==> src/rtl/issue_sched_sb_if.sv <==
// Decode-group and issue-result bundle for the N-wide issue scheduler.
// The decoder is master; the scheduler is slave.
interface issue_sched_sb_if #(
    parameter int NUM_SLOTS = 2
);
    localparam int ICW = $clog2(NUM_SLOTS + 1);

    logic                   flush;
    logic [NUM_SLOTS-1:0]   slot_valid;
    logic [5*NUM_SLOTS-1:0] rs1;
    logic [5*NUM_SLOTS-1:0] rs2;
    logic [5*NUM_SLOTS-1:0] rd;
    logic [NUM_SLOTS-1:0]   use_rs1;
    logic [NUM_SLOTS-1:0]   use_rs2;
    logic [NUM_SLOTS-1:0]   reg_write;
    logic [NUM_SLOTS-1:0]   mem_read;
    logic [NUM_SLOTS-1:0]   mem_write;
    logic [NUM_SLOTS-1:0]   branch;
    logic [NUM_SLOTS-1:0]   jump;
    logic [NUM_SLOTS-1:0]   is_lui;
    logic [NUM_SLOTS-1:0]   is_auipc;
    logic [NUM_SLOTS-1:0]   system;
    logic [NUM_SLOTS-1:0]   issue_vec;
    logic [ICW-1:0]         issue_cnt;
    logic                   stall_if;
    logic                   halted;
    logic [31:0]            busy_vec;
    logic [31:0]            load_pending_vec;

    modport master (
        output flush, slot_valid, rs1, rs2, rd,
        output use_rs1, use_rs2, reg_write,
        output mem_read, mem_write, branch, jump,
        output is_lui, is_auipc, system,
        input  issue_vec, issue_cnt, stall_if,
        input  halted, busy_vec, load_pending_vec
    );

    modport slave (
        input  flush, slot_valid, rs1, rs2, rd,
        input  use_rs1, use_rs2, reg_write,
        input  mem_read, mem_write, branch, jump,
        input  is_lui, is_auipc, system,
        output issue_vec, issue_cnt, stall_if,
        output halted, busy_vec, load_pending_vec
    );
endinterface

==> src/rtl/issue_sched_sb.sv <==
// N-wide in-order issue scheduler with per-register latency scoreboard.
// Issues the longest hazard-free prefix; halts for good after a SYSTEM.
module issue_sched_sb #(
    parameter int NUM_SLOTS = 2,
    parameter int ALU_LAT   = 1,
    parameter int LOAD_LAT  = 2,
    parameter int CW        = $clog2(LOAD_LAT + 1)
) (
    input logic             clk,
    input logic             rst,
    issue_sched_sb_if.slave sb
);
    localparam int ICW = $clog2(NUM_SLOTS + 1);

    typedef enum logic {RUN, HALT} state_t;

    state_t state;
    state_t state_nx;
    logic   run;
    logic   halted;

    logic [CW-1:0] cnt [32];
    logic [31:0]   lp;
    logic [31:0]   busy;
    logic [31:0]   set_r;
    logic [31:0]   set_ld;

    logic [4:0] a1  [NUM_SLOTS];
    logic [4:0] a2  [NUM_SLOTS];
    logic [4:0] dst [NUM_SLOTS];

    logic [NUM_SLOTS-1:0] v1;
    logic [NUM_SLOTS-1:0] v2;
    logic [NUM_SLOTS-1:0] wr;
    logic [NUM_SLOTS-1:0] ld;
    logic [NUM_SLOTS-1:0] mem;
    logic [NUM_SLOTS-1:0] bj;
    logic [NUM_SLOTS-1:0] iss;
    logic [ICW-1:0]       pop;

    always_comb begin
        for (int k = 0; k < NUM_SLOTS; k++) begin
            a1[k]  = sb.rs1[5*k +: 5];
            a2[k]  = sb.rs2[5*k +: 5];
            dst[k] = sb.rd[5*k +: 5];
            v1[k]  = sb.use_rs1[k] && (a1[k] != 5'd0);
            v2[k]  = sb.use_rs2[k] && (a2[k] != 5'd0);
            wr[k]  = sb.reg_write[k] && (dst[k] != 5'd0);
            ld[k]  = sb.mem_read[k] && wr[k];
            mem[k] = sb.mem_read[k] || sb.mem_write[k];
            bj[k]  = sb.branch[k] || sb.jump[k];
        end
    end

    always_comb begin
        busy = '0;
        for (int r = 1; r < 32; r++)
            busy[r] = (cnt[r] != '0);
    end

    // ok carries "every older slot issued and none was a SYSTEM"
    always_comb begin
        logic ok;
        logic haz;
        iss = '0;
        ok  = run;
        for (int k = 0; k < NUM_SLOTS; k++) begin
            if (k == 0) begin
                haz = (v1[k] && busy[a1[k]] && lp[a1[k]])
                   || (v2[k] && busy[a2[k]] && lp[a2[k]])
                   || (wr[k] && lp[dst[k]]);
            end else begin
                haz = (v1[k] && busy[a1[k]])
                   || (v2[k] && busy[a2[k]])
                   || (wr[k] && busy[dst[k]])
                   || sb.jump[k] || sb.is_lui[k]
                   || sb.is_auipc[k];
                for (int j = 0; j < k; j++) begin
                    if (wr[j] && v1[k] && a1[k] == dst[j])
                        haz = 1'b1;
                    if (wr[j] && v2[k] && a2[k] == dst[j])
                        haz = 1'b1;
                    if (wr[k] && wr[j] && dst[k] == dst[j])
                        haz = 1'b1;
                    if (wr[k] && v1[j] && a1[j] == dst[k])
                        haz = 1'b1;
                    if (wr[k] && v2[j] && a2[j] == dst[k])
                        haz = 1'b1;
                    if (mem[k] && mem[j])
                        haz = 1'b1;
                    if (bj[k] && bj[j])
                        haz = 1'b1;
                end
            end
            iss[k] = ok && sb.slot_valid[k]
                  && (sb.system[k] || !haz);
            ok = iss[k] && !sb.system[k];
        end
    end

    always_comb begin
        pop = '0;
        for (int k = 0; k < NUM_SLOTS; k++)
            pop = pop + ICW'(iss[k]);
    end

    // WAW is blocked in-group, so at most one issuing writer per rd
    always_comb begin
        set_r  = '0;
        set_ld = '0;
        for (int k = 0; k < NUM_SLOTS; k++) begin
            if (iss[k] && wr[k]) begin
                set_r[dst[k]]  = 1'b1;
                set_ld[dst[k]] = ld[k];
            end
        end
    end

    always_ff @(posedge clk) begin
        if (rst || sb.flush) begin
            for (int r = 0; r < 32; r++)
                cnt[r] <= '0;
            lp <= '0;
        end else begin
            for (int r = 0; r < 32; r++) begin
                if (set_r[r]) begin
                    cnt[r] <= set_ld[r] ? CW'(LOAD_LAT)
                                        : CW'(ALU_LAT);
                    lp[r]  <= set_ld[r];
                end else if (cnt[r] != '0) begin
                    cnt[r] <= cnt[r] - CW'(1);
                    if (cnt[r] == CW'(1))
                        lp[r] <= 1'b0;
                end
            end
        end
    end

    always_ff @(posedge clk) begin
        if (rst)
            state <= RUN;
        else
            state <= state_nx;
    end

    always_comb begin
        state_nx = state;
        if (state == RUN && !sb.flush && |(iss & sb.system))
            state_nx = HALT;
    end

    always_comb begin
        run    = (state == RUN);
        halted = (state == HALT);
    end

    assign sb.issue_vec        = iss;
    assign sb.issue_cnt        = pop;
    assign sb.stall_if         = sb.slot_valid[0] && !iss[0] && run;
    assign sb.halted           = halted;
    assign sb.busy_vec         = busy;
    assign sb.load_pending_vec = {lp[31:1], 1'b0};
endmodule

==> src/flat_wrapper.sv <==
// flat-port wrapper written by rule: the top's interface ports become plain ports
module issue_sched_sb_flat 
#(
    parameter int NUM_SLOTS = 2,
    parameter int ALU_LAT   = 1,
    parameter int LOAD_LAT  = 2,
    parameter int CW        = $clog2(LOAD_LAT + 1)
)
  (clk, rst, sb_flush, sb_slot_valid, sb_rs1, sb_rs2, sb_rd, sb_use_rs1, sb_use_rs2, sb_reg_write, sb_mem_read, sb_mem_write, sb_branch, sb_jump, sb_is_lui, sb_is_auipc, sb_system, sb_issue_vec, sb_issue_cnt, sb_stall_if, sb_halted, sb_busy_vec, sb_load_pending_vec);
  issue_sched_sb_if #(.NUM_SLOTS(NUM_SLOTS)) sb_i ();
  input logic clk;
  input logic rst;
  input wire logic [$bits(sb_i.flush)-1:0] sb_flush;
  input wire logic [$bits(sb_i.slot_valid)-1:0] sb_slot_valid;
  input wire logic [$bits(sb_i.rs1)-1:0] sb_rs1;
  input wire logic [$bits(sb_i.rs2)-1:0] sb_rs2;
  input wire logic [$bits(sb_i.rd)-1:0] sb_rd;
  input wire logic [$bits(sb_i.use_rs1)-1:0] sb_use_rs1;
  input wire logic [$bits(sb_i.use_rs2)-1:0] sb_use_rs2;
  input wire logic [$bits(sb_i.reg_write)-1:0] sb_reg_write;
  input wire logic [$bits(sb_i.mem_read)-1:0] sb_mem_read;
  input wire logic [$bits(sb_i.mem_write)-1:0] sb_mem_write;
  input wire logic [$bits(sb_i.branch)-1:0] sb_branch;
  input wire logic [$bits(sb_i.jump)-1:0] sb_jump;
  input wire logic [$bits(sb_i.is_lui)-1:0] sb_is_lui;
  input wire logic [$bits(sb_i.is_auipc)-1:0] sb_is_auipc;
  input wire logic [$bits(sb_i.system)-1:0] sb_system;
  output wire logic [$bits(sb_i.issue_vec)-1:0] sb_issue_vec;
  output wire logic [$bits(sb_i.issue_cnt)-1:0] sb_issue_cnt;
  output wire logic [$bits(sb_i.stall_if)-1:0] sb_stall_if;
  output wire logic [$bits(sb_i.halted)-1:0] sb_halted;
  output wire logic [$bits(sb_i.busy_vec)-1:0] sb_busy_vec;
  output wire logic [$bits(sb_i.load_pending_vec)-1:0] sb_load_pending_vec;
  assign sb_i.flush = sb_flush;
  assign sb_i.slot_valid = sb_slot_valid;
  assign sb_i.rs1 = sb_rs1;
  assign sb_i.rs2 = sb_rs2;
  assign sb_i.rd = sb_rd;
  assign sb_i.use_rs1 = sb_use_rs1;
  assign sb_i.use_rs2 = sb_use_rs2;
  assign sb_i.reg_write = sb_reg_write;
  assign sb_i.mem_read = sb_mem_read;
  assign sb_i.mem_write = sb_mem_write;
  assign sb_i.branch = sb_branch;
  assign sb_i.jump = sb_jump;
  assign sb_i.is_lui = sb_is_lui;
  assign sb_i.is_auipc = sb_is_auipc;
  assign sb_i.system = sb_system;
  assign sb_issue_vec = sb_i.issue_vec;
  assign sb_issue_cnt = sb_i.issue_cnt;
  assign sb_stall_if = sb_i.stall_if;
  assign sb_halted = sb_i.halted;
  assign sb_busy_vec = sb_i.busy_vec;
  assign sb_load_pending_vec = sb_i.load_pending_vec;
  issue_sched_sb #(.NUM_SLOTS(NUM_SLOTS), .ALU_LAT(ALU_LAT), .LOAD_LAT(LOAD_LAT), .CW(CW)) u_core (.clk(clk), .rst(rst), .sb(sb_i));
endmodule
==> config.mk <==
export PLATFORM = ihp-sg13g2
export DESIGN_NAME = issue_sched_sb_flat
export DESIGN_NICKNAME = d
export VERILOG_FILES = /design/src/rtl/issue_sched_sb_if.sv /design/src/rtl/issue_sched_sb.sv /design/src/flat_wrapper.sv
export SDC_FILE = /design/constraint.sdc
export NUM_CORES = 1
export LEC_CHECK = 0
export ABC_AREA = 1
export BUFFER_PORTS_ARGS = -buffer_cell sg13g2_buf_2
export CAP_MARGIN = 30
export CORE_UTILIZATION = 28
export CTS_BUF_LIST = sg13g2_buf_4 sg13g2_buf_8
export DETAILED_ROUTE_END_ITERATION = 8
export GPL_TIMING_DRIVEN = 1
export PLACE_DENSITY = 0.53
export SYNTH_ARGS = -nofsm -noshare
export SYNTH_HDL_FRONTEND = slang
export SYNTH_SLANG_ARGS = --single-unit
==> constraint.sdc <==
create_clock -name clk -period 2.4 [get_ports clk]
set_input_delay 0.24 -clock clk [delete_from_list [all_inputs] [get_ports clk]]
set_output_delay 0.24 -clock clk [all_outputs]
set_load 0.1 [all_outputs]
* After elaboration in Yosys (flattened, before gate mapping)
Memory sizes are Yosys's and may differ from the RTL's.
Index checks and enable logic that the tools add are counted.
** Cells by class
- Add/subtract/negate cells :: 33
- $lt $le $gt $ge :: 8
- Equal/unequal tests :: 37
- Mux-type cells :: 450
- Bitwise gates (word level) :: 68
- Reduce and logical (&&, ||, !) cells :: 195
** Operators with widths (number)
- 1-bit two-way mux :: 339
- 2-bit two-way mux :: 96
- 2-bit nonzero test :: 96
- 32-bit two-way mux :: 4
- 2-bit by 1-bit equality test with 1-bit output (second input constant) :: 32
- 1-bit bitwise OR :: 64
- 2-bit AND reduction :: 32
- 2-bit by 1-bit subtractor with 2-bit output (second input constant) :: 32
- 1-bit logical AND :: 41
- 1-bit binary-select mux with 5-bit select :: 8
- 5-bit by 6-bit less-than comparator with 1-bit output (second input constant) :: 6
- 32-bit bitwise AND :: 1
- 32-bit bitwise mux :: 1
- 32-bit bitwise OR :: 1
- 5-bit nonzero test :: 6
- 5-bit equality test :: 5
- 1-bit logical OR :: 14
- 1-bit demux with 5-bit select :: 2
- 5-bit by 1-bit greater-or-equal comparator with 1-bit output (second input constant) :: 2
- 1-bit zero test :: 5
- 1-bit by 1-bit adder with 2-bit output :: 1
- 2-bit bitwise AND :: 1
- 2-bit OR reduction :: 1
- 1-bit NOT :: 1
** Word-level totals
- Register bits :: 33
- Bits in writable memories :: 64
- Output and inout bits :: 70
- Logic and storage cells :: 825
- Memories :: 1
** Memories
- u_core.cnt :: depth 32, width 2, rd ports 32, clocked after Yosys merged registers in 0, write ports 32, RTL line issue_sched_sb.sv:22 : logic [CW-1:0] cnt [32];

* Logic depth before layout (Yosys ltp)
Gate-level depths: netlist (run 1).
An unclocked memory read counts as a cell.
- Depth after elaboration :: 27
- Depth in mapped cells :: 25
- Mapped depth without buffers :: 23

* Worst setup path after synthesis (run 1)
Ideal clock, no wire load.
- Path kind :: register to register
- From :: memory u_core.cnt[0][63] in the netlist's numbering
- To :: memory u_core.cnt[0][50] in the netlist's numbering
- Arrival :: 2523 ps
- Slack :: -242 ps
- Cell stages (with the launch flop) :: 23
- Clock period less this slack :: 2642 ps
- Cells stage by stage :: dfrbpq_1 > inv_1 > nand2_1 > nand3_1 > nand2_1 > nand2_1 > nand2_1 > nand2_1 > nor2b_1 > nor2_1 > nand2_1 > a21oi_1 > nand2_1 > nand2_1 > nand2_2 > nor2_2 > nand2_2 > nor2_2 > buf_8 > nand2_2 > o21ai_1 > nand2_2 > nor2_2
** RTL lines (RTL line)
- start, declared :: issue_sched_sb.sv:22

==> results of run 1 <==
==> layer usage <==
metal   share of wire, %  wire (µm)  up-vias
Metal1                 -          -     5182
Metal2                47      23600     4689
Metal3                49      24800      293
Metal4               3.5       1770        4
Metal5             0.092         46        -
==> logic make-up (layout without fill, tap and decap cells) <==
group                  Yosys count  count (layout)  synth area share, %
AO/OA/AOI/OAI                  181             181                 11.2
AND/OR/NAND/NOR                836             836                 46.7
XOR/XNOR                        23              23                 2.20
other                            2              96               0.0957
buffers and inverters          185             525                 9.44
flip-flops                      94              94                 30.4
==> power breakdown <==
group	total, µW	internal [µW]	switching [µW]
sequential	2120	2120	1.88
combinational	442	141	300
clock	956	519	434
==> sequential cells by signal (all words and copies together) (netlist names) <==
name / count
u_core.lp: 31
u_core.cnt: 62
u_core.sb.halted: 1
==> tightest hold or removal path, delay by kind of cell <==
family	cells	cell delay, ps
AO/OA/AOI/OAI	1	40
buffers and inverters	1	60
AND/OR/NAND/NOR	1	70
==> per-stage QoR <==
step	area (µm²)	hold WS, ps	util [%]
after floorplan	15900	276	-
after global placement	18000	296	33.5
after detailed placement	18000	299	33.5
after CTS	18400	171	34.3
after global routing	19400	175	36.1
final	19400	201	36.1
==> layout make-up <==
class / count / area (µm²)
tie: 96 / 697
sequential: 94 / 4630
clock inverter: 2 / 10.9
inverter: 116 / 709
multi-input combinational: 1040 / 9340
fill: 3711 / 34200
clock buffer: 17 / 401
timing repair buffer: 390 / 3580
==> cells in the mapped netlist <==
cell type	count
a21o_1	1
a21oi_1	98
a21oi_2	1
a22oi_1	26
buf_1	37
buf_16	2
buf_2	13
buf_4	11
buf_8	6
dfrbpq_1	94
inv_1	104
inv_2	12
nand2_1	263
nand2_2	43
nand2b_1	21
nand3_1	142
nand3b_1	2
nand4_1	51
nor2_1	191
nor2_2	21
nor2b_1	61
nor3_1	25
nor3_2	15
nor4_1	1
o21ai_1	55
tiehi	1
tielo	1
xnor2_1	12
xor2_1	11
==> worst paths after layout <==
check	start	end	slack [ps]	cells after the start
setup reg to reg	u_core.cnt[0][58]$_SDFFCE_PP0P_	u_core.lp[29]$_SDFFE_PP0P_	8	30
hold / removal	rst	u_core.sb.halted$_SDFFE_PP0P_	200	3
setup / recovery	u_core.cnt[0][58]$_SDFFCE_PP0P_	u_core.lp[29]$_SDFFE_PP0P_	8	30
hold reg to reg	u_core.cnt[0][34]$_DFFE_PP_	u_core.cnt[0][34]$_DFFE_PP_	300	1
==> what timing repair did <==
action	in CTS	in global routing
setup endpoints to repair	1	95
setup buffers	0	75
gates resized for setup	1	102
pin swaps	0	38
==> run metrics, run 1 <==
die width 268 µm; DRC viols 0; worst vdd ir 7240 µV; ratio of cells with drive above 1 in the final layout a little over a fifth; Worst Skew 4.02 ps; Synth top area share 30.4%; Yosys reg bits 94; Leak 2.19 µW; Crit-path slowest cell dfrbpq_2; setup TNS 0 ps; fin worst setup slack 8.17 ps; chip height 268 µm; DP Wirelength 40700 µm; outcome complete, but fails checks; clock period minus worst slack between 2000 and 2500 ps; n_diodes 0; final wirelength 50200 µm; fmax 0.418 GHz; Crit path buffers/inverters 27; part of the cycle the worst path needs 99.7%; GR Util All Layers 8.93%; GP Congestion about 0.54; largest cells by area after synthesis dfrbpq_1 30%, nand2_1 13%, nor2_1 9.1%; Hold Path Class input pin to register; post-DR vias/cell 5.79; clk root buf buf_8; PwrDens approximately 180 nW/µm²; Max stage delay on crit path 190 ps; cts bufs inserted 17; maximum number of pins on one net before global-route repair 17; YS warnings 1; failing checks fanout limit; DRT iter0 DRCs ~600; # IOs 125; Rows 61; commonest cells after routing, fill and taps aside 241 x nand2_1, 217 x buf_1, 161 x nor2_1, 142 x nand3_1, 139 x buf_2; Crit path required time about 2500 ps; vias in the first global route about 9800; antenna-violating nets left 0; pre-CTS WS -64.2 ps; Cells after Synth around 1300; Hold Buf Count CTS 0; crit path launch type register; Starting Density between 20% and 30%; library cells used by synthesis 29; Metal2 Use GR between 10% and 20%; gate family responsible for the most delay along the worst path buffers and inverters; Max Slew Vio Count 0; Slew @ Worst Pin ~380 ps; Setup violations, final 0; CTS tree built; cell total after placement between 1500 and 2000; CP endpoint kind register; Avg WL per Cell 28.6 µm; Clock Tree Buf Depth 2; core area 53600 µm²; NumNets Final around 1800; most common cell after layout, fill and taps aside nand2_1; pins over their fanout limit 1; DRT Pass-1 Iters 4; Syn Area/Cell 11.5 µm²; CP Max Fanout 3; first-pass GRT wire length 72000 µm; Worst EP arrival 2500 ps; CP Class register to register; Reg clk slew, reported paths 30 ps; Metal4 usage less than 1%; # port buffers 120; grt ovf 0; Worst slew margin 85.0%; worst skew pair latency 240 ps; max-cap viol count 0; Final Hold Viols 0; Synth Cell Area 15200 µm²; Non-Filler Instances 1755; initial antenna violation count 0; Pwr Total between 3000 and 4000 µW; busiest grt layer Metal2; H-Tree Depth 4; area growth from synthesis to layout 27.6%; crit-path most repeated cell buf_1; Tapcells 0; sequential share of the synthesized area 30.4%; Synth area leader dfrbpq_1; clock sink total 94; routed vias 10200; DIE AREA 71700 µm²; Metal3 Use GR ~16%; RSZ-0062 raised after global routing true
Note: power is estimated with default switching activity, not from simulation.
==> run 2: changes to the inputs <==
- CORE_ASPECT_RATIO: default -> 0.9
- CORE_MARGIN: default -> 25
- REMOVE_ABC_BUFFERS: default -> 1
==> run metrics, run 2 (synthesis gave the netlist of run 1 again) <==
setup TNS 0 ps (unchanged); Rows 58 (-4.9%); antenna-violating nets left 0 (unchanged); DRC viols 0 (unchanged); vias in the first global route 9707 (-0.50%); Pwr Total 3570 µW (+1.3%); gate family responsible for the most delay along the worst path simple AND/OR/NAND/NOR gates; CP endpoint kind register; area of the multi-input gates 9330 µm² (about the same); clock period minus worst slack 2270 ps (-124 ps); PwrDens 182 nW/µm² (-0.21%); H-Tree Depth 4 (unchanged); Largest register FFs 62 (unchanged); worst-path cell chain nor2_2 > inv_2 > nand2_1 > nand3_1 > nand2_2 > nand2_1 > nor2_2 > nand3_1 > a21oi_2 > nand3_1 > nand2_2 > nand2_2 > nor2_2 > nand2_2 > nor2_2 > buf_8 > nand2_2 > nand2_1 > nand2_2 > nand2_1 > nand2_1 > nor2_1; CP Max Fanout 6 (+3); core area 53700 µm² (+0.19%); # IOs 125 (unchanged); FF-to-FF Start u_core.cnt[0][6]$_SDFFCE_PN0P_; GP Congestion 0.544 (about the same); Worst slew margin 83.7% (-1.3 points); GR Util All Layers 8.27% (-0.66 points); part of the cycle the worst path needs 94.5% (-5.2 points); fin area 19700 µm² (+1.5%); Storage cell area 4630 µm² (unchanged); Crit path buffers/inverters 2 (-93%); crit-path most repeated cell nand2_2; worst skew pair latency 250 ps (about the same); Post-DP Area 18500 µm² (+3.1%); post-DR vias/cell 5.78 (-0.28%); WL Metal2 25000 µm (+6.0%); fmax 0.441 GHz (+5.5%); Hold Buf Count CTS 0 (unchanged); Min Hold Slack 194 ps (-7.84 ps); top routing layer used Metal5; Hold Path Origin rst; Setup violations, final 0 (unchanged); area growth from synthesis to layout 29.5%; Starting Density 28.3% (-0.054 points); CTS tree built; maximum number of pins on one net before global-route repair 17 (unchanged); max-cap viol count 0 (unchanged); FILL cells 3753 (+1.1%); DIE AREA 80000 µm² (+12%); commonest cells after routing, fill and taps aside 242 x buf_1, 241 x nand2_1, 161 x nor2_1, 142 x nand3_1, 140 x buf_2; final wirelength 51500 µm (+2.6%); Leak 2.17 µW (-0.76%); failing checks fanout limit; pins over their fanout limit 1 (unchanged); Tapcells 0 (unchanged); NumNets Final 1836 (+1.4%); largest reg by FF count u_core.cnt; DP Wirelength 42700 µm (+4.7%); Avg WL per Cell 28.9 µm (+1.1%); most common cell after layout, fill and taps aside buf_1; Setup crit start u_core.cnt[0][6]$_SDFFCE_PN0P_; initial antenna violation count 0 (unchanged); CP Class register to register; Crit path required time 2520 ps (about the same); Reg clk slew, reported paths 30 ps (about the same); Max Slew Vio Count 0 (unchanged); Hold Path Class input pin to register; grt ovf 0 (unchanged); DR WL Metal3 23400 µm (-5.6%); n_diodes 0 (unchanged); ratio of cells with drive above 1 in the final layout 20.7% (-0.88 points); crit path launch type register; cts bufs inserted 17 (unchanged); Slew @ Worst Pin 408 ps (+32.7 ps); chip height 271 µm (+1.1%); outcome complete, but fails checks; Crit-path slowest cell dfrbpq_2; clk root buf buf_8; clock sink total 94 (unchanged); Worst Skew 8.98 ps (+4.96 ps); die width 295 µm (+10%); Metal4 routed WL 3000 µm (+69%); # port buffers 120 (unchanged); DRT Pass-1 Iters 5 (+1); routed vias 10300 (+1.2%); Clock Tree Buf Depth 2 (unchanged); Worst EP arrival 2390 ps (-110 ps); RSZ-0062 raised after global routing true; first-pass GRT wire length 73600 µm (+2.3%); worst vdd ir 3730 µV (-48%); Final Hold Viols 0 (unchanged); Max stage delay on crit path 190 ps (about the same); DRT iter0 DRCs 687 (+12%)
[run 2: cell types whose count changed in the layout (fill, tap and decap cells not counted), sizes merged]
cell,previous run,this run
buf,407,433
[run 2: worst min-delay path, delay by kind of cell]
kind / cells / cell delay (ps)
AOI/OAI and AO/OA: 1 / 40
and+or+nand+nor: 1 / 60
buffers and inverters: 1 / 60
[run 2: metrics by stage]
| step | setup WS (ps) | utilization, % | instances |
|---|---|---|---|
| after floorplan | -705 | - | 1346 |
| after global placement | -165 | 34.5 | 1707 |
| after detailed placement | -156 | 34.5 | 1707 |
| after CTS | 13.0 | 35.3 | 1726 |
| after global routing | -30.7 | 36.6 | 1781 |
| final | 132 | 36.6 | 1781 |
[run 2: cell type report]
cell class | instances | share of cell area, %
Timing Repair Buffer | 416 | 19.8
Clock inverter | 2 | 0.0554
Tie cell | 96 | 3.55
Clock buffer | 17 | 2.04
Inverter | 116 | 3.49
Sequential cell | 94 | 23.6
Multi-Input combinational cell | 1040 | 47.5
[run 2: what timing repair did]
action                                  CTS  global route
endpoints found under the setup margin    1            96
setup buffers                             0            56
gates resized for setup                   1            94
pin swaps                                 0            31
gates cloned                              0             0
[run 2: path summary, 6_finish.rpt]
path                            slack (ps)  cells past startpoint                        endpoint
worst max-delay path                   130                     22  u_core.cnt[0][7]$_SDFFCE_PN0P_
worst min-delay path                   190                      3   u_core.sb.halted$_SDFFE_PP0P_
worst max register to register         130                     22  u_core.cnt[0][7]$_SDFFCE_PN0P_
worst min register to register         300                      2   u_core.sb.halted$_SDFFE_PP0P_
[run 2: where the power goes]
group	switching [µW]	internal, µW
clock	433	519
sequential	1.76	2120
combinational	321	168
[run 2: per-layer routing]
metal | track usage [%] | vias up
Metal3 | 13.8 | 392
Metal2 | 19.7 | 4653
Metal1 | - | 5233
Metal5 | 0.00424 | -
Metal4 | 0.210 | 12
==> run 3: changes to the inputs <==
- CORE_UTILIZATION: 28 -> 60
- PLACE_DENSITY: 0.53 -> 0.92
==> run metrics, run 3 (synthesis gave the netlist of run 1 again) <==
FILL cells 1190 (-68%); Hold Path Class input pin to register; CP Max Fanout 8 (+2); DP Wirelength 34600 µm (-19%); cts bufs inserted 17 (unchanged); max-cap viol count 0 (unchanged); commonest cells after routing, fill and taps aside 257 x nand2_1, 170 x nor2_1, 142 x nand3_1, 135 x buf_2, 131 x buf_1; NumNets Final 1702 (-7.3%); ratio of cells with drive above 1 in the final layout 17.7% (-2.9 points); part of the cycle the worst path needs 97.5% (+3.0 points); die width 218 µm (-26%); Hold Buf Count CTS 0 (unchanged); maximum number of pins on one net before global-route repair 17 (unchanged); DR WL Metal3 19200 µm (-18%); fmax 0.427 GHz (-3.0%); outcome complete, but fails checks; Clock Tree Buf Depth 2 (unchanged); Non-Filler Instances 1647 (-7.5%); Final Hold Viols 0 (unchanged); cell total after placement 1587 (-7.0%); Slew @ Worst Pin 413 ps (+4.87 ps); # IOs 125 (unchanged); fin worst setup slack 60.7 ps (-71.3 ps); clk root buf buf_8; Reg clk slew, reported paths 30 ps (about the same); chip height 201 µm (-26%); H-Tree Depth 4 (unchanged); GP Congestion 0.678 (+25%); Setup violations, final 0 (unchanged); final wirelength 43500 µm (-16%); Leak 0.498 µW (-77%); Core Util, Final 74.0% (+37 points); vias in the first global route 9277 (-4.4%); DRT Pass-1 Iters 7 (+2); n_diodes 0 (unchanged); Max Slew Vio Count 0 (unchanged); area growth from synthesis to layout 20.1%; Worst EP arrival 2450 ps (+60 ps); core area 24600 µm² (-54%); area of the multi-input gates 9220 µm² (-1.1%); PwrDens 192 nW/µm² (+5.6%); Worst Skew 9.43 ps (+0.459 ps); Largest register FFs 62 (unchanged); worst vdd ir 9860 µV (+160%); routed vias 10400 (+1.0%); WL Metal2 18700 µm (-25%); clock period minus worst slack 2340 ps (+71.3 ps); # port buffers 120 (unchanged); crit path launch type input pin; Storage cell area 4600 µm² (-0.55%); CP Class input pin to register; DIE AREA 43700 µm² (-45%); Crit path required time 2510 ps (about the same); Starting Density 61.6% (+33 points); first-pass GRT wire length 63700 µm (-13%); clock sink total 94 (unchanged); Tapcells 0 (unchanged); initial antenna violation count 0 (unchanged); Pwr Total 3500 µW (-2.0%); Avg WL per Cell 26.4 µm (-8.7%); most common cell after layout, fill and taps aside nand2_1; Rows 39 (-33%); setup TNS 0 ps (unchanged); DRC viols 0 (unchanged); Worst slew margin 83.5% (-0.19 points); worst skew pair latency 240 ps (about the same); pins over their fanout limit 1 (unchanged); largest reg by FF count u_core.cnt; antenna-violating nets left 0 (unchanged); CTS tree built; CP endpoint kind register; pre-CTS WS -29.7 ps (+127 ps); post-DR vias/cell 6.31 (+9.2%); failing checks fanout limit; DRT iter0 DRCs 1115 (+62%); GR Util All Layers 12.8% (+4.5 points); grt ovf 0 (unchanged); Metal4 routed WL 5230 µm (+75%)
[run 3: cell count changes in the layout (fill, tap and decap cells not counted), moves of 10 or more]
| cell | previous run | this run |
|---|---|---|
| buf_1 | 242 | 131 |
| dfrbpq_2 | 14 | 0 |
| inv_1 | 92 | 102 |
| nand2_2 | 65 | 49 |
| buf_8 | 38 | 24 |
| nand2_1 | 241 | 257 |
| dfrbpq_1 | 80 | 94 |
[run 3: area by class of cell]
| cell class | instances | share of cell area [%] |
|---|---|---|
| Multi-Input combinational cell | 1040 | 50.6 |
| Sequential cell | 94 | 25.3 |
| Timing Repair Buffer | 282 | 14.4 |
| Tie cell | 96 | 3.82 |
| Inverter | 116 | 3.62 |
| Clock buffer | 17 | 2.20 |
| Clock inverter | 2 | 0.0597 |
[run 3: through the flow]
step           area, µm²  hold WS (ps)
2_1_floorplan      15100           276
3_3_place_gp       17400           297
3_5_place_dp       17400           296
4_1_cts            17800           183
5_1_grt            18200           191
6_report           18200           200
[run 3: path summary, 6_finish.rpt]
path	start	endpoint	slack (ps)	cells after the start
setup / recovery	sb_rd[5]	u_core.cnt[0][41]$_SDFFCE_PP0P_	60	21
hold / removal	rst	u_core.sb.halted$_SDFFE_PP0P_	200	3
setup reg to reg	u_core.cnt[0][36]$_SDFFCE_PP0P_	u_core.cnt[0][41]$_SDFFCE_PP0P_	60	20
hold reg to reg	u_core.sb.halted$_SDFFE_PP0P_	u_core.sb.halted$_SDFFE_PP0P_	310	2
[run 3: power by group]
part | internal, µW | switching (µW)
combinational | 139 | 300
sequential | 2120 | 1.80
clock | 519 | 414
total | 2780 | 715
[run 3: critical path, stage by stage]
cell and delay (ps):
buf_2 120, nand2_2 170, inv_1 110, nand2_1 60
nand2_1 50, o21ai_1 130, nand2_1 70, nor2_1 60
nand3_1 90, a21oi_2 90, nand3_1 210, nand2_2 80
nand2_2 50, nor2_2 70, nand2_2 130, nor2_2 140
buf_8 120, nand2_2 100, o21ai_1 200, buf_1 110
a21oi_1 60
[run 3: what timing repair did]
action                                  4_1_cts  5_1_grt
resized for setup                             0       34
endpoints found under the setup margin        0       86
hold endpoints to repair                      0        0
setup buffers                                 0       42
[run 3: per-layer routing]
layer	global-route usage [%]	vias up	part of all wire, %
Metal5	0.126	-	0.90
Metal2	30.9	4537	43
Metal1	-	4953	-
Metal3	20.4	845	44
Metal4	1.08	58	12
